<file path="config.mk">
export PLATFORM = asap7
export DESIGN_NAME = result_display
export DESIGN_NICKNAME = d
export VERILOG_FILES = /design/src/rtl/project1_pkg.sv /design/src/rtl/seg7_encode.sv /design/src/rtl/result_display.sv
export SDC_FILE = /design/constraint.sdc
export NUM_CORES = 1
export LEC_CHECK = 0
export BUFFER_PORTS_ARGS = -buffer_cell BUFx2_ASAP7_75t_R
export CAP_MARGIN = 10
export CORE_MARGIN = 0.5
export CORE_UTILIZATION = 40
export CORNER = BC
export DETAILED_ROUTE_END_ITERATION = 16
export SYNTH_ARGS = -nofsm -noshare
export SYNTH_HDL_FRONTEND = slang
export SYNTH_HIERARCHICAL = 1
export SYNTH_MINIMUM_KEEP_SIZE = 0
export SYNTH_SLANG_ARGS = --single-unit
</file>
<file path="constraint.sdc">
# times in ps, capacitances in fF
create_clock -name clk -period 570 [get_ports clk]
set_input_delay 85.5 -clock clk [delete_from_list [all_inputs] [get_ports clk]]
set_output_delay 85.5 -clock clk [all_outputs]
set_load 0.5 [all_outputs]
</file>
<file path="src/rtl/project1_pkg.sv">
// Shared constants for the result display: active-low segment
// patterns ({g,f,e,d,c,b,a}) and the display FSM state encoding.
package project1_pkg;

  localparam logic [6:0] SEG_0     = 7'h40;
  localparam logic [6:0] SEG_1     = 7'h79;
  localparam logic [6:0] SEG_2     = 7'h24;
  localparam logic [6:0] SEG_3     = 7'h30;
  localparam logic [6:0] SEG_4     = 7'h19;
  localparam logic [6:0] SEG_5     = 7'h12;
  localparam logic [6:0] SEG_6     = 7'h02;
  localparam logic [6:0] SEG_7     = 7'h78;
  localparam logic [6:0] SEG_8     = 7'h00;
  localparam logic [6:0] SEG_9     = 7'h10;
  localparam logic [6:0] SEG_BLANK = 7'h7F;
  localparam logic [6:0] SEG_E     = 7'h06;
  localparam logic [6:0] SEG_R     = 7'h2F;

  typedef enum logic [1:0] {
    IDLE  = 2'd0,
    SHIFT = 2'd1,
    LATCH = 2'd2
  } disp_state_t;

endpackage

</file>
<file path="src/rtl/seg7_encode.sv">
// BCD digit to active-low 7-segment pattern; blank_n=0 or
// a non-decimal nibble gives a dark digit.
module seg7_encode
  import project1_pkg::*;
(
  input  logic [3:0] bcd,
  input  logic       blank_n,
  output logic [6:0] seg
);

  always_comb begin
    seg = SEG_BLANK;
    if (blank_n) begin
      case (bcd)
        4'd0:    seg = SEG_0;
        4'd1:    seg = SEG_1;
        4'd2:    seg = SEG_2;
        4'd3:    seg = SEG_3;
        4'd4:    seg = SEG_4;
        4'd5:    seg = SEG_5;
        4'd6:    seg = SEG_6;
        4'd7:    seg = SEG_7;
        4'd8:    seg = SEG_8;
        4'd9:    seg = SEG_9;
        default: seg = SEG_BLANK;
      endcase
    end
  end

endmodule

</file>
<file path="src/rtl/result_display.sv">
// Sequential binary-to-BCD (shift-add-3) of the ALU result with an
// atomic, flicker-free update of four 7-segment digits.
module result_display
  import project1_pkg::*;
#(
  parameter int width = 6
) (
  input  logic              clk,
  input  logic              rst,
  input  logic [2*width-1:0] value,
  input  logic              err,
  output logic [6:0]        seg_4,
  output logic [6:0]        seg_3,
  output logic [6:0]        seg_2,
  output logic [6:0]        seg_1,
  output logic              busy,
  output logic              done
);

  localparam int VW = 2 * width;

  if (VW > 13) begin : g_width_check
    $error("result_display: 2*width must be <= 13");
  end

  disp_state_t      state, state_n;
  logic             pending;
  logic [VW-1:0]    snap_val;
  logic             snap_err;
  logic [VW-1:0]    sh;
  logic [15:0]      bcd;
  logic [15:0]      bcd_adj;
  logic [3:0]       cnt;
  logic             changed;
  logic [6:0]       enc_4, enc_3, enc_2, enc_1;

  assign changed = pending || (value != snap_val) || (err != snap_err);
  assign busy    = (state != IDLE);

  always_comb begin
    bcd_adj = bcd;
    for (int i = 0; i < 4; i++) begin
      if (bcd[4*i +: 4] >= 4'd5)
        bcd_adj[4*i +: 4] = bcd[4*i +: 4] + 4'd3;
    end
  end

  always_comb begin
    state_n = state;
    unique case (state)
      IDLE:    if (changed) state_n = SHIFT;
      SHIFT:   if (cnt == 4'(VW - 1)) state_n = LATCH;
      LATCH:   state_n = IDLE;
      default: state_n = IDLE;
    endcase
  end

  always_ff @(posedge clk) begin
    if (rst) state <= IDLE;
    else     state <= state_n;
  end

  // Leading-zero blanking: a digit lights if it or any higher digit is nonzero.
  seg7_encode u_enc_4 (
    .bcd     (bcd[15:12]),
    .blank_n (|bcd[15:12]),
    .seg     (enc_4)
  );

  seg7_encode u_enc_3 (
    .bcd     (bcd[11:8]),
    .blank_n (|bcd[15:8]),
    .seg     (enc_3)
  );

  seg7_encode u_enc_2 (
    .bcd     (bcd[7:4]),
    .blank_n (|bcd[15:4]),
    .seg     (enc_2)
  );

  seg7_encode u_enc_1 (
    .bcd     (bcd[3:0]),
    .blank_n (1'b1),
    .seg     (enc_1)
  );

  always_ff @(posedge clk) begin
    if (rst) begin
      seg_4    <= SEG_BLANK;
      seg_3    <= SEG_BLANK;
      seg_2    <= SEG_BLANK;
      seg_1    <= SEG_BLANK;
      done     <= 1'b0;
      pending  <= 1'b1;
      cnt      <= '0;
      sh       <= '0;
      bcd      <= '0;
      snap_val <= '0;
      snap_err <= 1'b0;
    end else begin
      done <= 1'b0;
      unique case (state)
        IDLE: begin
          if (changed) begin
            snap_val <= value;
            snap_err <= err;
            sh       <= value;
            bcd      <= '0;
            cnt      <= '0;
            pending  <= 1'b0;
          end
        end
        SHIFT: begin
          bcd <= {bcd_adj[14:0], sh[VW-1]};
          sh  <= sh << 1;
          cnt <= cnt + 4'd1;
        end
        LATCH: begin
          done <= 1'b1;
          if (snap_err) begin
            seg_4 <= SEG_BLANK;
            seg_3 <= SEG_E;
            seg_2 <= SEG_R;
            seg_1 <= SEG_R;
          end else begin
            seg_4 <= enc_4;
            seg_3 <= enc_3;
            seg_2 <= enc_2;
            seg_1 <= enc_1;
          end
        end
        default: ;
      endcase
    end
  end

endmodule

</file>
<file path="asap7_excerpts/config.mk">
# Some lines of asap7/config.mk
# A value set with ?= is a default, which the design's own settings replace.
export DONT_USE_CELLS          = *x1p*_ASAP7* *xp*_ASAP7*
export DONT_USE_CELLS          += SDF* ICG*
export PLACE_DENSITY ?= 0.60
export MIN_ROUTING_LAYER       ?= M2
export MIN_CLK_ROUTING_LAYER   ?= M4
export MAX_ROUTING_LAYER       ?= M7
</file>
<file path="asap7_excerpts/tech.lef">
# Some lines of asap7/lef/asap7_tech_1x_201209.lef
LAYER M1
  TYPE ROUTING ;
  DIRECTION VERTICAL ;
  PITCH 0.036 ;
  WIDTH 0.018 ;
END M1
LAYER M2
  TYPE ROUTING ;
  DIRECTION HORIZONTAL ;
  WIDTH 0.018 ;
  PITCH 0.045 0.036 ;
END M2
LAYER M3
  TYPE ROUTING ;
  DIRECTION VERTICAL ;
  PITCH 0.036 ;
  WIDTH 0.018 ;
END M3
LAYER M4
  TYPE ROUTING ;
  DIRECTION HORIZONTAL ;
  PITCH 0.048 ;
  WIDTH 0.024 ;
END M4
LAYER M5
  TYPE ROUTING ;
  DIRECTION VERTICAL ;
  PITCH 0.048 ;
  WIDTH 0.024 ;
END M5
LAYER M6
  TYPE ROUTING ;
  DIRECTION HORIZONTAL ;
  PITCH 0.064 ;
  WIDTH 0.032 ;
END M6
LAYER M7
  TYPE ROUTING ;
  DIRECTION VERTICAL ;
  PITCH 0.064 ;
  WIDTH 0.032 ;
  TYPE ROUTING ;
  DIRECTION VERTICAL ;
END M7
# Some lines of asap7/lef/asap7sc7p5t_28_R_1x_220121a.lef
SITE asap7sc7p5t
  CLASS CORE ;
  SIZE 0.054 BY 0.270 ;
END asap7sc7p5t
</file>
<file path="asap7_excerpts/setRC.tcl">
# Some lines of asap7/setRC.tcl
# kohm/um and fF/um, for estimates until the routed wires are extracted.
set_layer_rc -layer M2 -resistance 4.62311E-02 -capacitance 1.84542E-01
set_layer_rc -layer M3 -resistance 3.63251E-02 -capacitance 1.53955E-01
set_layer_rc -layer M4 -resistance 2.03083E-02 -capacitance 1.89434E-01
set_layer_rc -layer M5 -resistance 1.93005E-02 -capacitance 1.71593E-01
set_layer_rc -layer M6 -resistance 1.18619E-02 -capacitance 1.76146E-01
set_layer_rc -layer M7 -resistance 1.25311E-02 -capacitance 1.47030E-01
set_wire_rc -signal -resistance 3.23151E-02 -capacitance 1.73323E-01
set_wire_rc -clock -resistance 5.13971E-02 -capacitance 1.44549E-01
</file>
<file path="asap7_excerpts/cells.lib">
/* Excerpt of the cell library that the flow read, with its values unchanged. It holds, for a
   selection of cell families, the type with the most instances after synthesis (run 1). Some cells
   of the worst setup path after synthesis (run 1) are included. Some of that path's arcs have their
   delay table, in full. The other tables are samples, cut to their first index points. Units and
   nominal conditions, the same in each file, are given once. Other cells, attributes and tables are
   omitted. */
/* asap7/lib/NLDM/asap7sc7p5t_AO_RVT_FF_nldm_211120.lib.gz */
library (asap7sc7p5t_AO_RVT_FF_nldm_211120) {
  delay_model : table_lookup;
  capacitive_load_unit (1,ff);
  leakage_power_unit : "1pW";
  time_unit : "1ps";
  voltage_unit : "1V";
  nom_temperature : 0;
  nom_voltage : 0.77;
  operating_conditions (PVT_0P77V_0C) {
    process : 1;
    temperature : 0;
    voltage : 0.77;
  }
  lu_table_template (delay_template_7x7_x1) {
    variable_1 : input_net_transition;
    variable_2 : total_output_net_capacitance;
  }
  power_lut_template (power_template_7x7_x1) {
    variable_1 : input_transition_time;
    variable_2 : total_output_net_capacitance;
  }
  cell (AO21x1_ASAP7_75t_R) {
    area : 0.08748;
    leakage_power () {
      value : 82.0151;
    }
    pin (Y) {
      direction : output;
      function : "(A1 * A2) + (B)";
      internal_power () {
        related_pin : "B";
        when : "(!A1 * !A2)";
        rise_power (power_template_7x7_x1) {
          index_1 ("5, 10");
          index_2 ("0.72, 1.44");
          values ( \
            "0.124563, 0.130423", \
            "0.118582, 0.123404" \
          );
        }
      }
    }
    pin (A1) {
      direction : input;
      capacitance : 0.620008;
      rise_capacitance : 0.620008;
      fall_capacitance : 0.611597;
    }
    pin (A2) {
      direction : input;
      capacitance : 0.634173;
      rise_capacitance : 0.634173;
      fall_capacitance : 0.634001;
    }
    pin (B) {
      direction : input;
      capacitance : 0.634463;
      rise_capacitance : 0.626818;
      fall_capacitance : 0.634463;
    }
  }
  cell (AOI211x1_ASAP7_75t_R) {
    area : 0.17496;
    pin (Y) {
      direction : output;
      function : "(!A1 * !B * !C) + (!A2 * !B * !C)";
      timing () {
        related_pin : "A2";
        timing_sense : negative_unate;
        timing_type : combinational;
        cell_rise (delay_template_7x7_x1) {
          index_1 ("5, 10, 20, 40, 80, 160, 320");
          index_2 ("0.72, 1.44, 2.88, 5.76, 11.52, 23.04, 46.08");
          values ( \
            "9.44511, 12.2701, 17.7861, 28.6861, 50.4146, 93.8245, 180.642", \
            "10.3902, 13.2441, 18.8018, 29.7402, 51.4834, 94.9089, 181.724", \
            "11.7207, 14.8588, 20.5633, 31.5111, 53.3311, 96.7907, 183.591", \
            "13.521, 17.0448, 23.4006, 34.9345, 56.7176, 100.23, 187", \
            "15.8484, 20.1585, 27.4563, 40.3349, 63.3713, 106.856, 193.761", \
            "18.3508, 23.9884, 33.197, 48.2242, 74.3334, 119.877, 207.376", \
            "20.6759, 28.0882, 40.0762, 59.1316, 89.8581, 141.57, 234.81" \
          );
        }
      }
    }
    pin (A1) {
      direction : input;
      capacitance : 0.91577;
      rise_capacitance : 0.9071;
      fall_capacitance : 0.91577;
    }
    pin (A2) {
      direction : input;
      capacitance : 0.997;
      rise_capacitance : 0.981187;
      fall_capacitance : 0.997;
    }
    pin (B) {
      direction : input;
      capacitance : 0.975073;
      rise_capacitance : 0.958762;
      fall_capacitance : 0.975073;
    }
    pin (C) {
      direction : input;
      capacitance : 1.05968;
      rise_capacitance : 1.05968;
      fall_capacitance : 1.05803;
    }
  }
}
/* asap7/lib/NLDM/asap7sc7p5t_INVBUF_RVT_FF_nldm_220122.lib.gz */
library (asap7sc7p5t_INVBUF_RVT_FF_nldm_211120) {
  lu_table_template (delay_template_7x7_x1) {
    variable_1 : input_net_transition;
    variable_2 : total_output_net_capacitance;
  }
  cell (BUFx6f_ASAP7_75t_R) {
    area : 0.1458;
    pin (Y) {
      direction : output;
      function : "A";
      timing () {
        related_pin : "A";
        timing_sense : positive_unate;
        timing_type : combinational;
        cell_fall (delay_template_7x7_x1) {
          index_1 ("5, 10, 20, 40, 80, 160, 320");
          index_2 ("2.88, 5.76, 11.52, 23.04, 46.08, 92.16, 184.32");
          values ( \
            "11.6621, 13.293, 16.0337, 20.8956, 30.1405, 48.369, 84.7359", \
            "13.3651, 14.9841, 17.745, 22.5971, 31.841, 50.0699, 86.4332", \
            "16.4406, 18.0847, 20.795, 25.6444, 34.9128, 53.1437, 89.5148", \
            "20.8547, 22.59, 25.426, 30.38, 39.6808, 57.9089, 94.2168", \
            "27.0463, 28.9333, 31.9833, 37.1106, 46.4456, 64.7215, 101.006", \
            "35.7222, 37.8226, 41.1084, 46.4533, 55.8543, 74.0139, 110.301", \
            "48.2373, 50.5824, 54.2681, 60.1279, 69.7688, 87.9994, 124.265" \
          );
        }
      }
    }
    pin (A) {
      direction : input;
      capacitance : 1.33316;
      rise_capacitance : 1.33316;
      fall_capacitance : 1.32962;
    }
  }
  cell (INVx1_ASAP7_75t_R) {
    area : 0.04374;
    leakage_power () {
      value : 32.6162;
    }
    pin (Y) {
      direction : output;
      function : "!A";
    }
    pin (A) {
      direction : input;
      capacitance : 0.683716;
      rise_capacitance : 0.683678;
      fall_capacitance : 0.683716;
    }
  }
}
/* asap7/lib/NLDM/asap7sc7p5t_OA_RVT_FF_nldm_211120.lib.gz */
library (asap7sc7p5t_OA_RVT_FF_nldm_211120) {
  lu_table_template (delay_template_7x7_x1) {
    variable_1 : input_net_transition;
    variable_2 : total_output_net_capacitance;
  }
  cell (OA21x2_ASAP7_75t_R) {
    area : 0.10206;
    pin (Y) {
      direction : output;
      function : "(A1 * B) + (A2 * B)";
      timing () {
        related_pin : "A1";
        timing_sense : positive_unate;
        timing_type : combinational;
        cell_rise (delay_template_7x7_x1) {
          index_1 ("5, 10, 20, 40, 80, 160, 320");
          index_2 ("1.44, 2.88, 5.76, 11.52, 23.04, 46.08, 92.16");
          values ( \
            "15.7801, 18.3333, 22.7067, 30.6648, 46.0091, 76.4574, 137.218", \
            "17.2546, 19.8084, 24.1784, 32.1385, 47.4927, 77.9388, 138.706", \
            "20.0816, 22.6091, 26.9702, 34.9336, 50.287, 80.7305, 141.501", \
            "24.225, 26.8158, 31.2289, 39.2793, 54.6635, 85.1009, 145.87", \
            "29.7245, 32.3504, 36.7253, 44.8101, 60.2376, 90.7811, 151.581", \
            "36.7667, 39.6099, 44.1351, 52.1451, 67.4722, 97.9856, 158.933", \
            "45.6464, 48.9037, 53.8097, 61.9531, 77.3175, 107.738, 168.625" \
          );
        }
      }
    }
    pin (A1) {
      direction : input;
      capacitance : 0.618357;
      rise_capacitance : 0.61012;
      fall_capacitance : 0.618357;
    }
    pin (A2) {
      direction : input;
      capacitance : 0.64849;
      rise_capacitance : 0.64849;
      fall_capacitance : 0.648421;
    }
    pin (B) {
      direction : input;
      capacitance : 0.636321;
      rise_capacitance : 0.636321;
      fall_capacitance : 0.629252;
    }
  }
}
/* asap7/lib/NLDM/asap7sc7p5t_SIMPLE_RVT_FF_nldm_211120.lib.gz */
library (asap7sc7p5t_SIMPLE_RVT_FF_nldm_250407) {
  cell (OR3x1_ASAP7_75t_R) {
    area : 0.08748;
    cell_leakage_power : 72.8067;
    leakage_power () {
      value : 72.8067;
    }
    pin (Y) {
      direction : output;
      function : "(A) + (B) + (C)";
    }
    pin (A) {
      direction : input;
      capacitance : 0.653695;
      rise_capacitance : 0.653695;
      fall_capacitance : 0.652467;
    }
    pin (B) {
      direction : input;
      capacitance : 0.613187;
      rise_capacitance : 0.60146;
      fall_capacitance : 0.613187;
    }
    pin (C) {
      direction : input;
      capacitance : 0.646268;
      rise_capacitance : 0.633163;
      fall_capacitance : 0.646268;
    }
  }
}
/* asap7/lib/NLDM/asap7sc7p5t_SEQ_RVT_FF_nldm_220123.lib */
library (asap7sc7p5t_SEQ_RVT_FF_nldm_220123) {
  power_lut_template (passive_power_template_7x1) {
    variable_1 : input_transition_time;
  }
  cell (DFFHQNx1_ASAP7_75t_R) {
    area : 0.2916;
    leakage_power () {
      value : 150.698;
    }
    pin (QN) {
      direction : output;
      function : "IQN";
    }
    pin (CLK) {
      direction : input;
      capacitance : 0.52201;
      rise_capacitance : 0.517449;
      fall_capacitance : 0.52201;
      internal_power () {
        when : "(!D * !QN)";
        fall_power (passive_power_template_7x1) {
          index_1 ("5, 10, 20");
          values ( \
            "0.729938, 0.724046, 0.718802" \
          );
        }
      }
    }
    pin (D) {
      direction : input;
      capacitance : 0.62135;
      rise_capacitance : 0.62135;
      fall_capacitance : 0.619256;
    }
    ff (IQN,IQNN) {
      clocked_on : "CLK";
      next_state : "!D";
    }
  }
}
</file>
# After elaboration in Yosys (flattened, before gate mapping)
# Memories as Yosys holds them, arrays and structs flattened. A register that Yosys moved wholly into a read port is not among the register bits.
# Index checks and enable logic that the tools add are counted.
# totals
elab_cells	72
ff_bits	77
output_inout_bits	30
input_bits	15
romBits	448
memories	4
# op_classes
order_cmp	4
n_eq_ne	7
reduce_logical	11
add_sub_neg	5
mux	29
# memory_table
memory	depth	word_bits	rd	rd_ports_with_merged_regs	wr	line	rtl
(no name shown)	16	7	1	1	0	seg7_encode.sv:14	case (bcd)
(no name shown)	16	7	1	1	0	seg7_encode.sv:14	
(no name shown)	16	7	1	1	0	seg7_encode.sv:14	
(no name shown)	16	7	1	1	0	seg7_encode.sv:14	
# ops
cell	n
$mux 7	7
$mux 4	12
$pmux 16 s2	1
$pmux 12 s2	1
$ge 4x3->1 const B	4
$mux 16	1
$add 4x2->4 const B	3
$mux 12	1
$ne 12x12->1	1
$reduce_or 12->1	1
$pmux 4 s2	1
$reduce_or 8->1	1
$reduce_and 2->1	3
$add 4x1->4 const B	1
$eq 4x4->1 const B	1
$mux 2	2
$ne 2x2->1 const B	2
$pmux 2 s2	1
$reduce_bool 2->1	2
$reduce_or 4->1	1
$add 3x2->3 const B	1
$mux 3	1
$eq 2x1->1 const B	1
$eq 2x2->1 const B	1
4 further kinds	5

# Longest topological paths before layout
# Gate-level depths: netlist (run 1).
# logic_depth
depth_word	7
ltp_mapped	11

# Hierarchy
# Netlist (run 1), hierarchy kept.
# by_module_without_submodules
mod	instances	cells_each	area_each_um2
result_display	1	481	58.378
seg7_encode (u_enc_2 ...)	3	29	2.741
seg7_encode (u_enc_1)	1	32	3.120

# Least setup slack after synthesis (run 1)
# No wires, ideal clock.
# synth_timing
path_kind	input to register
startpoint	in value[0]
endpoint	reg bcd[15]
path_stages	7
t_required_ps	554.9
path_buffers	2
setup_ps	15.1
t_arrival_ps	234.3
path_slack_ps	320.7
path_cell_list	AO222x2 -> OR3x1 -> OR4x2 -> BUFx6f -> BUFx3 -> AOI211x1 -> OA21x2
# synth_between
elab_chain_cells	5
# synth_rtl
item	line	rtl
start, declared	result_display.sv:10	input logic [2*width-1:0] value,
$ne 12x12->1	result_display.sv:37	assign changed = pending || (value != snap_val) || (err != snap_err);
$logic_or 1x1->1 (2 in series)	result_display.sv:37	
$ne 2x2->1 (no source line)	n/a	
$reduce_and 2->1 (no source line)	n/a	
end signal, assigned	result_display.sv:115	bcd <= {bcd_adj[14:0], sh[VW-1]};
end, declared	result_display.sv:31	logic [15:0] bcd;
# No other way between the ends.
# A chain may end at the register's enable or synchronous reset.

# Final worst setup path (run 1)
# layout_timing
startpoint	reg state[1]
endpoint	out busy
# layout_between
elab_chain_cells	1
# layout_rtl
item	line	rtl
start, declared	result_display.sv:26	disp_state_t state, state_n;
start signal, assigned	result_display.sv:60	else state <= state_n;
$reduce_bool 2->1	result_display.sv:38	assign busy = (state != IDLE);
end, declared	result_display.sv:16	output logic busy,
# No other way between the ends.

# Cells and area after synthesis (run 1), for the excerpt's cell types
# synth_cell_usage
lib_cell	n	area_um2
AO21x1	153	13.384
INVx1	95	4.155
DFFHQNx1	77	22.453
OR3x1	35	3.062
OA21x2	17	1.735
AOI211x1	8	1.400
BUFx6f	6	0.875
other types (29)	209	22.657
total	600	69.722

# Cell delays on the worst setup path before layout (run 1)
# No wires, ideal clock.
# synth_path_start
path_kind	input to register
input_arrival_ps	85.5
# synth_path_arcs
lib_cell	pins	edge_in_out	in_slew_ps	load_cap_fF	arc_delay_ps	t_out_ps
AO222x2	A1->Y	fall->fall	0.0	0.61	27.5	113.0
OR3x1	B->Y	fall->fall	9.1	0.66	19.9	132.9
OR4x2	A->Y	fall->fall	8.2	4.76	35.3	168.2
BUFx6f	A->Y	fall->fall	20.8	6.40	18.6	186.7
BUFx3	A->Y	fall->fall	9.2	7.07	18.9	205.7
AOI211x1	A2->Y	fall->rise	14.8	0.61	10.6	216.3
OA21x2	A1->Y	rise->rise	17.7	0.62	18.0	234.3
# synth_path_end
t_arrival_ps	234.3
t_required_ps	554.9
path_slack_ps	320.7

==> results of run 1 <==
## metal layers
| layer | vias up | track usage | share of wire |
|---|---|---|---|
| M2 | 2631 | 0.194 | 0.44 |
| M6 | 0 | 0 | 0 |
| M3 | 204 | 0.162 | 0.48 |
| M4 | 21 | 0.0261 | 0.063 |
| M1 | 2066 | - | - |
| M5 | 0 | 0.0161 | 0.015 |
| M7 | - | 0 | 0 |
## placed cells by master, fill, tap and decap left out, drive strengths merged, types with 12 or more instances in the layout
master,count
AOI21,16
OR3,35
AND3,12
OA211,17
NAND2,26
OA21,17
XNOR2,12
AO21,157
OAI21,15
AND2,18
DFFHQN,77
BUF,57
INV,102
## kinds of logic after synthesis
| kind of cell | count (synthesis) | share of synthesized area |
|---|---|---|
| DFF | 77 | 0.322 |
| xor gates and xnor gates | 12 | 0.0280 |
| and+or+nand+nor | 118 | 0.158 |
| other | 1 | 0.000627 |
| buffers and inverters | 141 | 0.114 |
| AOI/OAI and AO/OA | 251 | 0.377 |
## worst max-delay path, cell delays in order (launching register included)
cell and delay, ps:
DFFHQNx1 98, AND2x2 56, INVx1 12, BUFx2 14
## sequential cells by signal, summed over array words and instances (netlist names)
| name | count |
|---|---|
| snap_err | 1 |
| snap_val | 12 |
| seg_1 | 7 |
| seg_4 | 7 |
| cnt | 4 |
| seg_3 | 7 |
| done | 1 |
| pending | 1 |
| seg_2 | 7 |
| bcd | 16 |
| state | 2 |
| sh | 12 |
## stage by stage
stage          area (um2)  setup WS, ps  hold WS [ps]  utilization
3_5_place_dp         72.4           238          36.8        0.425
5_1_grt              74.1           240          38.0        0.436
2_1_floorplan        69.8           321          35.7            -
6_report             74.1           251          36.8        0.436
3_3_place_gp         72.4           238          37.1        0.425
4_1_cts              74.1           251          36.9        0.436
## layout make-up
| class | count | area [um2] | area share |
|---|---|---|---|
| multi-input combinational | 381 | 39.3 | 0.530 |
| sequential | 77 | 22.5 | 0.303 |
| inverter | 98 | 4.33 | 0.0584 |
| timing repair buffer | 46 | 3.38 | 0.0456 |
| tap | 96 | 2.80 | 0.0378 |
| clock buffer | 11 | 1.39 | 0.0187 |
| clock inverter | 4 | 0.365 | 0.00492 |
| tie | 3 | 0.131 | 0.00177 |
## final timing paths
path,start,end,slack (ps),cells past startpoint
setup / recovery,state[1],busy,251,3
hold / removal,pending,pending,37,1
setup reg to reg,snap_err,sh[0],255,5
hold reg to reg,pending,pending,37,1
## power by group through the flow
stage          Combinational, mW  Clock (mW)  Sequential, mW
6_report                  0.0418       0.145           0.212
5_1_grt                   0.0439       0.154           0.212
4_1_cts                   0.0419       0.148           0.212
3_5_place_dp              0.0419           0           0.220
3_3_place_gp              0.0415           0           0.220
2_1_floorplan             0.0374           0           0.219
==> impl_metrics.prom, run 1 <==
# TYPE chip_impl_metric gauge
chip_impl_info{name="status",value="completed"} 1
chip_impl_info{name="tritoncts",value="built"} 1
chip_impl_metric{name="diodes",unit=""} 0
chip_impl_metric{name="max_cap_violations",unit=""} 0
chip_impl_metric{name="worst_skew_pair.late_latency",unit="ps"} 49
chip_impl_metric{name="half_perimeter_wire_length_after_detailed_placement",unit="um"} 843
chip_impl_metric{name="ctsResizeCount",unit=""} 0
chip_impl_info{name="setup.worst_path.class",value="reg2out"} 1
chip_impl_info{name="yosysMostFrequentCell",value="AO21x1"} 1
chip_impl_metric{name="m2Wirelength",unit="um"} 571
chip_impl_metric{name="clk_pin_slew_worst_paths",unit="ps"} 20
chip_impl_metric{name="first_global_vias",unit=""} 4613
chip_impl_metric{name="cts_inserted_buffers",unit=""} 9
chip_impl_metric{name="detail-route-antenna-nets",unit=""} 0
chip_impl_metric{name="cp_data_required_time",unit="ps"} 485
chip_impl_metric{name="port-buffer-count",unit=""} 44
chip_impl_metric{name="floorplan.core_area",unit="um2"} 170
chip_impl_metric{name="sequentialPowerShare",unit=""} 0.531
chip_impl_metric{name="drt-pass1-iter-count",unit=""} 4
chip_impl_info{name="ys_dominant_reg_cell",value="DFFHQNx1"} 1
chip_impl_metric{name="hold_viol",unit=""} 0
chip_impl_info{name="synth.largest_area_cell",value="DFFHQNx1"} 1
chip_impl_metric{name="gp_congestion",unit=""} 0.506
chip_impl_metric{name="flow.area_growth_from_synthesis",unit="%"} 6.29
chip_impl_info{name="critPathLaunchType",value="flop"} 1
chip_impl_metric{name="drc",unit=""} 0
chip_impl_metric{name="synth-warning-count",unit=""} 36
chip_impl_metric{name="wl_m3",unit="um"} 614
chip_impl_metric{name="post_route_cells_drive_above_1_share",unit=""} 0.248
chip_impl_metric{name="max-slew-margin-rel",unit=""} 0.425
chip_impl_metric{name="worst_path_arrival",unit="ps"} 234
chip_impl_info{name="hold_path.class",value="reg2reg"} 1
chip_impl_metric{name="post_cts_hold_buffer_count",unit=""} 0
chip_impl_metric{name="cts-root-to-sink-buffers",unit=""} 2
chip_impl_metric{name="async_reset_ff_frac",unit=""} 0
chip_impl_metric{name="syn_area",unit="um2"} 69.7
chip_impl_metric{name="totalPowerFinal",unit="mW"} 0.399
chip_impl_metric{name="power_leakage",unit="nW"} 48.6
chip_impl_metric{name="synth.top_cell.area_share",unit=""} 0.322
chip_impl_metric{name="post-route-min-period",unit="ps"} 319
chip_impl_metric{name="power_switching_share",unit=""} 0.264
chip_impl_metric{name="yosys_register_bits",unit=""} 77
chip_impl_metric{name="worst_slew_pin_slew",unit="ps"} 184
chip_impl_metric{name="max-vdd-ir-drop",unit="mV"} 1.70
chip_impl_metric{name="internal_power",unit="mW"} 0.293
chip_impl_metric{name="synth.yosys.seq_area_share",unit=""} 0.322
chip_impl_metric{name="grt.total_usage",unit=""} 0.0818
chip_impl_metric{name="row_count",unit=""} 48
chip_impl_metric{name="fin_tns_setup",unit="ps"} 0
chip_impl_info{name="synthTopCellsByArea",value="DFFHQNx1, AO21x1, INVx1"} 1
chip_impl_metric{name="detailedRoute.firstIterationViolations",unit=""} 121
chip_impl_metric{name="placed_cells_incl_taps",unit=""} 701
chip_impl_metric{name="layout_worst_path_cycle_share",unit=""} 0.560
chip_impl_metric{name="wl",unit="mm"} 1.29
chip_impl_metric{name="global_route_wire_length_before_repair",unit="mm"} 2.12
chip_impl_metric{name="full_die_area",unit="um2"} 202
chip_impl_metric{name="finish.net_count",unit=""} 631
chip_impl_metric{name="power_density",unit="nW/um2"} 5380
chip_impl_info{name="worst_setup_path_end_kind",value="output pin"} 1
chip_impl_metric{name="m4_length",unit="um"} 81
chip_impl_metric{name="ys_types",unit=""} 36
chip_impl_info{name="synth_commonest_cells",value="AO21x1, INVx1, DFFHQNx1"} 1
chip_impl_metric{name="finalMaxSlewViolations",unit=""} 0
chip_impl_metric{name="post_cts.repair.setup_buffers",unit=""} 0
chip_impl_metric{name="clkPwrFrac",unit=""} 0.364
chip_impl_metric{name="power.share.combinational",unit=""} 0.105
chip_impl_metric{name="chipWidth",unit="um"} 14.2
chip_impl_metric{name="die-height",unit="um"} 14.2
chip_impl_metric{name="viasPerCell",unit=""} 6.87
chip_impl_metric{name="syn-mean-instance-area",unit="um2"} 0.116
chip_impl_metric{name="nFillCells",unit=""} 913
chip_impl_metric{name="floorplan.initialDensity",unit=""} 0.410
chip_impl_metric{name="detailroute.via_count",unit=""} 4922
chip_impl_info{name="cts_root_buf",value="BUFx4"} 1
chip_impl_metric{name="grt_max_degree",unit=""} 58
chip_impl_metric{name="fmax",unit="GHz"} 3.13
chip_impl_metric{name="report.final.setup_viol",unit=""} 0
chip_impl_info{name="rsz0062_at_grt",value="no"} 1
chip_impl_metric{name="cts.sinks",unit=""} 77
chip_impl_metric{name="grt-ovfl-total",unit=""} 0
chip_impl_metric{name="synthCells",unit=""} 600
chip_impl_metric{name="power.net_switching",unit="mW"} 0.105
chip_impl_metric{name="wl_per_cell",unit="um"} 1.80
chip_impl_metric{name="post_layout_nonfiller_instances",unit=""} 716
chip_impl_metric{name="clock_tree.htree_level_count",unit=""} 3
chip_impl_metric{name="clock-skew-final",unit="ps"} 3.26
chip_impl_metric{name="num_io_pins",unit=""} 45
chip_impl_metric{name="critical_path_peak_fanout",unit=""} 30
Power figures use the tool's default switching activity.
==> run 2: changes to the inputs <==
- clock period: 570 -> 300 ps (I/O delays scaled with it)
==> impl_metrics.prom, run 2 (synthesis gave the netlist of run 1 again) <==
# TYPE chip_impl_metric gauge
chip_impl_info{name="status",value="completed"} 1
chip_impl_metric{name="post_route_cells_drive_above_1_share",unit=""} 0.258
chip_impl_metric{name="clkPwrFrac",unit=""} 0.401
chip_impl_metric{name="detailroute.via_count",unit=""} 4966
chip_impl_metric{name="flow.area_growth_from_synthesis",unit="%"} 7.80
chip_impl_metric{name="global_route_wire_length_before_repair",unit="mm"} 2.11
chip_impl_metric{name="dpl_cell_area",unit="um2"} 73.0
chip_impl_metric{name="power_switching_share",unit=""} 0.248
chip_impl_metric{name="cts_inserted_buffers",unit=""} 9
chip_impl_metric{name="finish.net_count",unit=""} 638
chip_impl_metric{name="holdPathStages",unit=""} 3
chip_impl_info{name="commonest_non_fill_non_tap_cell_in_the_layout",value="AO21x1"} 1
chip_impl_metric{name="num_io_pins",unit=""} 45
chip_impl_metric{name="finalMaxSlewViolations",unit=""} 0
chip_impl_metric{name="critical_path_peak_fanout",unit=""} 5
chip_impl_metric{name="report.final.setup_viol",unit=""} 0
chip_impl_metric{name="cts-root-to-sink-buffers",unit=""} 2
chip_impl_metric{name="detail-route-antenna-nets",unit=""} 0
chip_impl_metric{name="power_leakage",unit="nW"} 49.8
chip_impl_metric{name="grt_max_degree",unit=""} 57
chip_impl_info{name="crit_slowest_cell",value="DFFHQNx1"} 1
chip_impl_metric{name="nFillCells",unit=""} 884
chip_impl_metric{name="first_global_vias",unit=""} 4686
chip_impl_info{name="top_register",value="bcd"} 1
chip_impl_metric{name="m4_length",unit="um"} 67
chip_impl_metric{name="max-vdd-ir-drop",unit="mV"} 3.07
chip_impl_info{name="cts_root_buf",value="BUFx4"} 1
chip_impl_metric{name="worstRegToRegCells",unit=""} 11
chip_impl_metric{name="post_cts_hold_buffer_count",unit=""} 0
chip_impl_metric{name="post-route-min-period",unit="ps"} 261
chip_impl_metric{name="floorplan.core_area",unit="um2"} 170
chip_impl_metric{name="diodes",unit=""} 0
chip_impl_metric{name="grt-ovfl-total",unit=""} 0
chip_impl_metric{name="max-slew-margin-rel",unit=""} 0.575
chip_impl_metric{name="detailedRoute.firstIterationViolations",unit=""} 152
chip_impl_metric{name="viasPerCell",unit=""} 6.86
chip_impl_metric{name="finish.utilization",unit=""} 0.442
chip_impl_metric{name="post_cts.repair.setup_buffers",unit=""} 0
chip_impl_metric{name="grt.total_usage",unit=""} 0.0804
chip_impl_info{name="setup.worst_path.class",value="reg2reg"} 1
chip_impl_info{name="critPathLaunchType",value="flop"} 1
chip_impl_info{name="layout.cells.most_common_list",value="AO21x1, INVx1, DFFHQNx1"} 1
chip_impl_info{name="tritoncts",value="built"} 1
chip_impl_metric{name="cpPeakStageDelay",unit="ps"} 52
chip_impl_metric{name="gp_congestion",unit=""} 0.512
chip_impl_metric{name="power.share.combinational",unit=""} 0.102
chip_impl_metric{name="power_density",unit="nW/um2"} 10700
chip_impl_info{name="cp_cell_sequence",value="NAND2x1 > NOR2x1 > INVx1 > OR3x1 > OR3x1 > INVx1 > AO21x1 > AOI21x1 > OAI21x1 > AO21x1 > AO21x1"} 1
chip_impl_metric{name="layout_worst_path_cycle_share",unit=""} 0.871
chip_impl_metric{name="die-height",unit="um"} 14.2
chip_impl_metric{name="multi_input_area",unit="um2"} 39.3
chip_impl_metric{name="internal_power",unit="mW"} 0.607
chip_impl_metric{name="clock-skew-final",unit="ps"} 2.80
chip_impl_metric{name="fin_tns_setup",unit="ps"} 0
chip_impl_metric{name="wl_m3",unit="um"} 608
chip_impl_metric{name="port-buffer-count",unit=""} 44
chip_impl_metric{name="drt-pass1-iter-count",unit=""} 2
chip_impl_metric{name="ctsResizeCount",unit=""} 0
chip_impl_metric{name="row_count",unit=""} 48
chip_impl_metric{name="cp_data_required_time",unit="ps"} 340
chip_impl_metric{name="chipWidth",unit="um"} 14.2
chip_impl_metric{name="hold_viol",unit=""} 0
chip_impl_info{name="dominant_cell_type_by_count_on_the_critical_path",value="AO21x1"} 1
chip_impl_metric{name="largest_reg_flops",unit=""} 16
chip_impl_info{name="rsz0062_at_grt",value="no"} 1
chip_impl_metric{name="fmax",unit="GHz"} 3.83
chip_impl_metric{name="clk_pin_slew_worst_paths",unit="ps"} 20
chip_impl_info{name="worst_setup_path_end_kind",value="flop"} 1
chip_impl_metric{name="floorplan.initialDensity",unit=""} 0.410
chip_impl_metric{name="area.sequential",unit="um2"} 22.5
chip_impl_info{name="top_flop_regs",value="bcd x16, sh x12, snap_val x12"} 1
chip_impl_metric{name="sequentialPowerShare",unit=""} 0.497
chip_impl_metric{name="full_die_area",unit="um2"} 202
chip_impl_info{name="hold_path.class",value="in2reg"} 1
chip_impl_metric{name="worst_skew_pair.late_latency",unit="ps"} 48
chip_impl_metric{name="cts.sinks",unit=""} 77
chip_impl_metric{name="worst_path_arrival",unit="ps"} 302
chip_impl_metric{name="power.net_switching",unit="mW"} 0.200
chip_impl_metric{name="wl_per_cell",unit="um"} 1.75
chip_impl_metric{name="drc",unit=""} 0
chip_impl_metric{name="final_cell_area",unit="um2"} 75.2
chip_impl_metric{name="clock_tree.htree_level_count",unit=""} 3
chip_impl_metric{name="max_cap_violations",unit=""} 0
chip_impl_metric{name="wl",unit="mm"} 1.27
chip_impl_metric{name="half_perimeter_wire_length_after_detailed_placement",unit="um"} 879
chip_impl_metric{name="worst_slew_pin_slew",unit="ps"} 136
chip_impl_metric{name="m2Wirelength",unit="um"} 561
## run 2: final cells by class
class,instances,area share
Multi-Input combinational cell,381,0.522
Sequential cell,77,0.299
Inverter,98,0.0576
Timing Repair Buffer,53,0.0532
Tap cell,96,0.0372
Clock buffer,13,0.0258
Clock inverter,3,0.00330
Tie cell,3,0.00175
## run 2: per-stage QoR
step	hold WS, ps	instances	worst slack (ps)	total power [mW]
floorplan	35.7	602	57.3	0.486
global placement	37.3	708	34.6	0.498
detailed placement	37.3	708	31.8	0.498
CTS	15.3	724	37.4	0.812
global route	15.1	724	26.4	0.824
finish	16.8	724	38.7	0.806
## run 2: power by group through the flow
stage	clock, mW	combinational [mW]	sequential [mW]
4_1_cts	0.328	0.0826	0.401
3_5_place_dp	0	0.0823	0.416
6_report	0.323	0.0820	0.401
2_1_floorplan	0	0.0711	0.415
3_3_place_gp	0	0.0819	0.416
5_1_grt	0.337	0.0862	0.401
## run 2: routing by layer
metal	GRT usage	part of all wire	up-vias
M1	-	-	2078
M2	0.190	0.44	2675
M5	0.0232	0.021	0
M6	0	0	0
M7	0	0	-
M3	0.162	0.48	190
M4	0.0141	0.053	23
## run 2: worst max-delay path, delay by kind of cell, from the launching register on
family / cells / cell delay (ps)
flops: 1 / 52
simple gates: 4 / 98
compound gates: 5 / 68
buf+inv: 2 / 33
## run 2: path summary, 6_finish.rpt
| kind | start | endpoint | slack [ps] |
|---|---|---|---|
| min reg2reg | pending | pending | 37 |
| max reg2reg | bcd[15] | seg_2[6] | 39 |
| min | value[8] | sh[8] | 17 |
| max | bcd[15] | seg_2[6] | 39 |
==> run 3: changes to the inputs <==
- PLACE_DENSITY: default -> 0.58
==> impl_metrics.prom, run 3 (synthesis gave the netlist of run 1 again) <==
# TYPE chip_impl_metric gauge
chip_impl_metric{name="worst_path_arrival",unit="ps"} 300
chip_impl_metric{name="placed_cells_incl_taps",unit=""} 708
chip_impl_metric{name="worstRegToRegCells",unit=""} 11
chip_impl_metric{name="global_route_wire_length_before_repair",unit="mm"} 2.11
chip_impl_metric{name="first_global_vias",unit=""} 4643
chip_impl_metric{name="max_cap_violations",unit=""} 0
chip_impl_info{name="dominant_cell_type_by_count_on_the_critical_path",value="AO21x1"} 1
chip_impl_info{name="status",value="completed"} 1
chip_impl_metric{name="floorplan.initialDensity",unit=""} 0.410
chip_impl_metric{name="multi_input_area",unit="um2"} 39.3
chip_impl_info{name="timing.critical_path.max_delay_family",value="simple AND/OR/NAND/NOR gates"} 1
chip_impl_metric{name="power_leakage",unit="nW"} 49.2
chip_impl_metric{name="cts_inserted_buffers",unit=""} 9
chip_impl_metric{name="chipWidth",unit="um"} 14.2
chip_impl_metric{name="finish.net_count",unit=""} 638
chip_impl_metric{name="totalPowerFinal",unit="mW"} 0.743
chip_impl_metric{name="cts.sinks",unit=""} 77
chip_impl_metric{name="area.sequential",unit="um2"} 22.5
chip_impl_info{name="rsz0062_at_grt",value="no"} 1
chip_impl_metric{name="full_die_area",unit="um2"} 202
chip_impl_info{name="worst_setup_path_end_kind",value="flop"} 1
chip_impl_info{name="layout.cells.most_common_list",value="AO21x1, INVx1, DFFHQNx1"} 1
chip_impl_metric{name="cpPeakStageDelay",unit="ps"} 52
chip_impl_info{name="cp_cell_sequence",value="NAND2x1 > NOR2x1 > INVx1 > OR3x1 > OR3x1 > INVx1 > AO21x1 > AOI21x1 > OAI21x1 > AO21x1 > AO21x1"} 1
chip_impl_metric{name="worst_skew_pair.late_latency",unit="ps"} 47
chip_impl_metric{name="critical_path_peak_fanout",unit=""} 6
chip_impl_metric{name="cp_data_required_time",unit="ps"} 340
chip_impl_info{name="crit-reg2reg-capture",value="seg_2[6]"} 1
chip_impl_info{name="top_register",value="bcd"} 1
chip_impl_metric{name="grt-ovfl-total",unit=""} 0
chip_impl_metric{name="hold_viol",unit=""} 0
chip_impl_info{name="commonest_non_fill_non_tap_cell_in_the_layout",value="AO21x1"} 1
chip_impl_info{name="crit_slowest_cell",value="DFFHQNx1"} 1
chip_impl_metric{name="flow.area_growth_from_synthesis",unit="%"} 6.98
chip_impl_metric{name="post_cts_hold_buffer_count",unit=""} 0
chip_impl_metric{name="cp_num_cells",unit=""} 11
chip_impl_metric{name="grt_max_degree",unit=""} 57
chip_impl_metric{name="fin_tns_setup",unit="ps"} 0
chip_impl_info{name="tritoncts",value="built"} 1
chip_impl_metric{name="finalMaxSlewViolations",unit=""} 0
chip_impl_info{name="critPathLaunchType",value="flop"} 1
chip_impl_metric{name="wp_buf_inv",unit=""} 2
chip_impl_metric{name="detail-route-antenna-nets",unit=""} 0
chip_impl_info{name="worst_r2r_startpoint",value="bcd[13]"} 1
chip_impl_metric{name="post_layout_nonfiller_instances",unit=""} 722
chip_impl_metric{name="port-buffer-count",unit=""} 44
chip_impl_metric{name="wl",unit="mm"} 1.28
chip_impl_metric{name="die-height",unit="um"} 14.2
chip_impl_metric{name="drc",unit=""} 0
chip_impl_metric{name="viasPerCell",unit=""} 6.87
chip_impl_metric{name="diodes",unit=""} 0
chip_impl_info{name="top_flop_regs",value="bcd x16, sh x12, snap_val x12"} 1
chip_impl_metric{name="holdPathStages",unit=""} 3
chip_impl_metric{name="clock-skew-final",unit="ps"} 2.60
chip_impl_metric{name="setup.reg_to_reg.worst_slack",unit="ps"} 40
chip_impl_metric{name="largest_reg_flops",unit=""} 16
chip_impl_info{name="setup.worst_path.class",value="reg2reg"} 1
chip_impl_metric{name="worst_slew_pin_slew",unit="ps"} 148
chip_impl_metric{name="max-slew-margin-rel",unit=""} 0.539
chip_impl_info{name="cts_root_buf",value="BUFx4"} 1
chip_impl_metric{name="power_density",unit="nW/um2"} 9960
chip_impl_metric{name="report.final.setup_viol",unit=""} 0
chip_impl_info{name="hold_path.class",value="in2reg"} 1
chip_impl_metric{name="layout_worst_path_cycle_share",unit=""} 0.866
chip_impl_metric{name="floorplan.core_area",unit="um2"} 170
chip_impl_metric{name="max-vdd-ir-drop",unit="mV"} 2.19
chip_impl_info{name="worstHoldStart",value="value[8]"} 1
chip_impl_metric{name="num_io_pins",unit=""} 45
chip_impl_metric{name="post-route-min-period",unit="ps"} 260
chip_impl_metric{name="wl_per_cell",unit="um"} 1.78
chip_impl_metric{name="post_cts.repair.setup_buffers",unit=""} 0
chip_impl_metric{name="fmax",unit="GHz"} 3.85
chip_impl_metric{name="grt.total_usage",unit=""} 0.0815
chip_impl_metric{name="detailroute.via_count",unit=""} 4960
chip_impl_metric{name="clk_pin_slew_worst_paths",unit="ps"} 17
chip_impl_metric{name="post_route_cells_drive_above_1_share",unit=""} 0.256
chip_impl_metric{name="drt-pass1-iter-count",unit=""} 2
chip_impl_metric{name="half_perimeter_wire_length_after_detailed_placement",unit="um"} 862
chip_impl_metric{name="nFillCells",unit=""} 911
chip_impl_metric{name="row_count",unit=""} 48
chip_impl_info{name="holdPathEnd",value="sh[8]"} 1
chip_impl_metric{name="ctsResizeCount",unit=""} 0
chip_impl_metric{name="clock_tree.htree_level_count",unit=""} 3
chip_impl_metric{name="detailedRoute.firstIterationViolations",unit=""} 102
chip_impl_metric{name="cts-root-to-sink-buffers",unit=""} 2
chip_impl_metric{name="gp_congestion",unit=""} 0.513
-- run 3: changes by cell type in the layout (fill, tap and decap cells not counted), sizes merged --
cell,before,now
BUF,66,67
INV,101,98
-- run 3: how the worst max path moves through the flow --
stage                     startpoint       end  slack [ps]
final                        bcd[13]  seg_2[6]          40
after floorplan              bcd[13]  seg_2[6]          57
after detailed placement     bcd[13]  seg_2[6]          38
after global routing         bcd[13]  seg_2[6]          31
after global placement       bcd[13]  seg_2[6]          43
after CTS                    bcd[13]  seg_2[6]          41
-- run 3: worst reg2reg max path, stage delays in order (launching register included) --
cell and delay [ps]:
DFFHQNx1 52, NAND2x1 17, NOR2x1 10, INVx1 16, OR3x1 37, OR3x1 36, INVx1 16, AO21x1 18
AOI21x1 13, OAI21x1 9, AO21x1 15, AO21x1 13
-- run 3: per-stage QoR --
step | worst slack [ps] | utilization | hold WS (ps) | cell area (um2)
after floorplan | 57.3 | - | 35.7 | 69.8
after global placement | 42.8 | 0.429 | 37.8 | 73.0
after detailed placement | 37.6 | 0.429 | 37.7 | 73.0
after CTS | 41.2 | 0.439 | 15.8 | 74.6
after global routing | 30.5 | 0.439 | 15.4 | 74.6
final | 40.1 | 0.439 | 17.6 | 74.6
-- run 3: where the power goes --
| part | switching, mW | leakage [nW] | internal (mW) |
|---|---|---|---|
| clock | 0.134 | 1.26 | 0.126 |
| combinational | 0.0435 | 36.6 | 0.0380 |
| sequential | 0.00719 | 11.4 | 0.395 |
-- run 3: final cells by class --
| type | instances | area share |
|---|---|---|
| repair buffers | 53 | 0.0536 |
| multi-input cells | 381 | 0.526 |
| well taps | 96 | 0.0375 |
| clock buffers | 14 | 0.0217 |
| flip-flops and latches | 77 | 0.301 |
| tie cells | 3 | 0.00176 |
| inverters | 98 | 0.0581 |
-- run 3: routing by layer --
metal	GRT usage	up-vias	wire length, um
M7	0	-	0
M5	0.0257	0	31
M1	-	2077	-
M3	0.163	196	624
M2	0.191	2658	554
M4	0.0151	29	72
M6	0	0	0
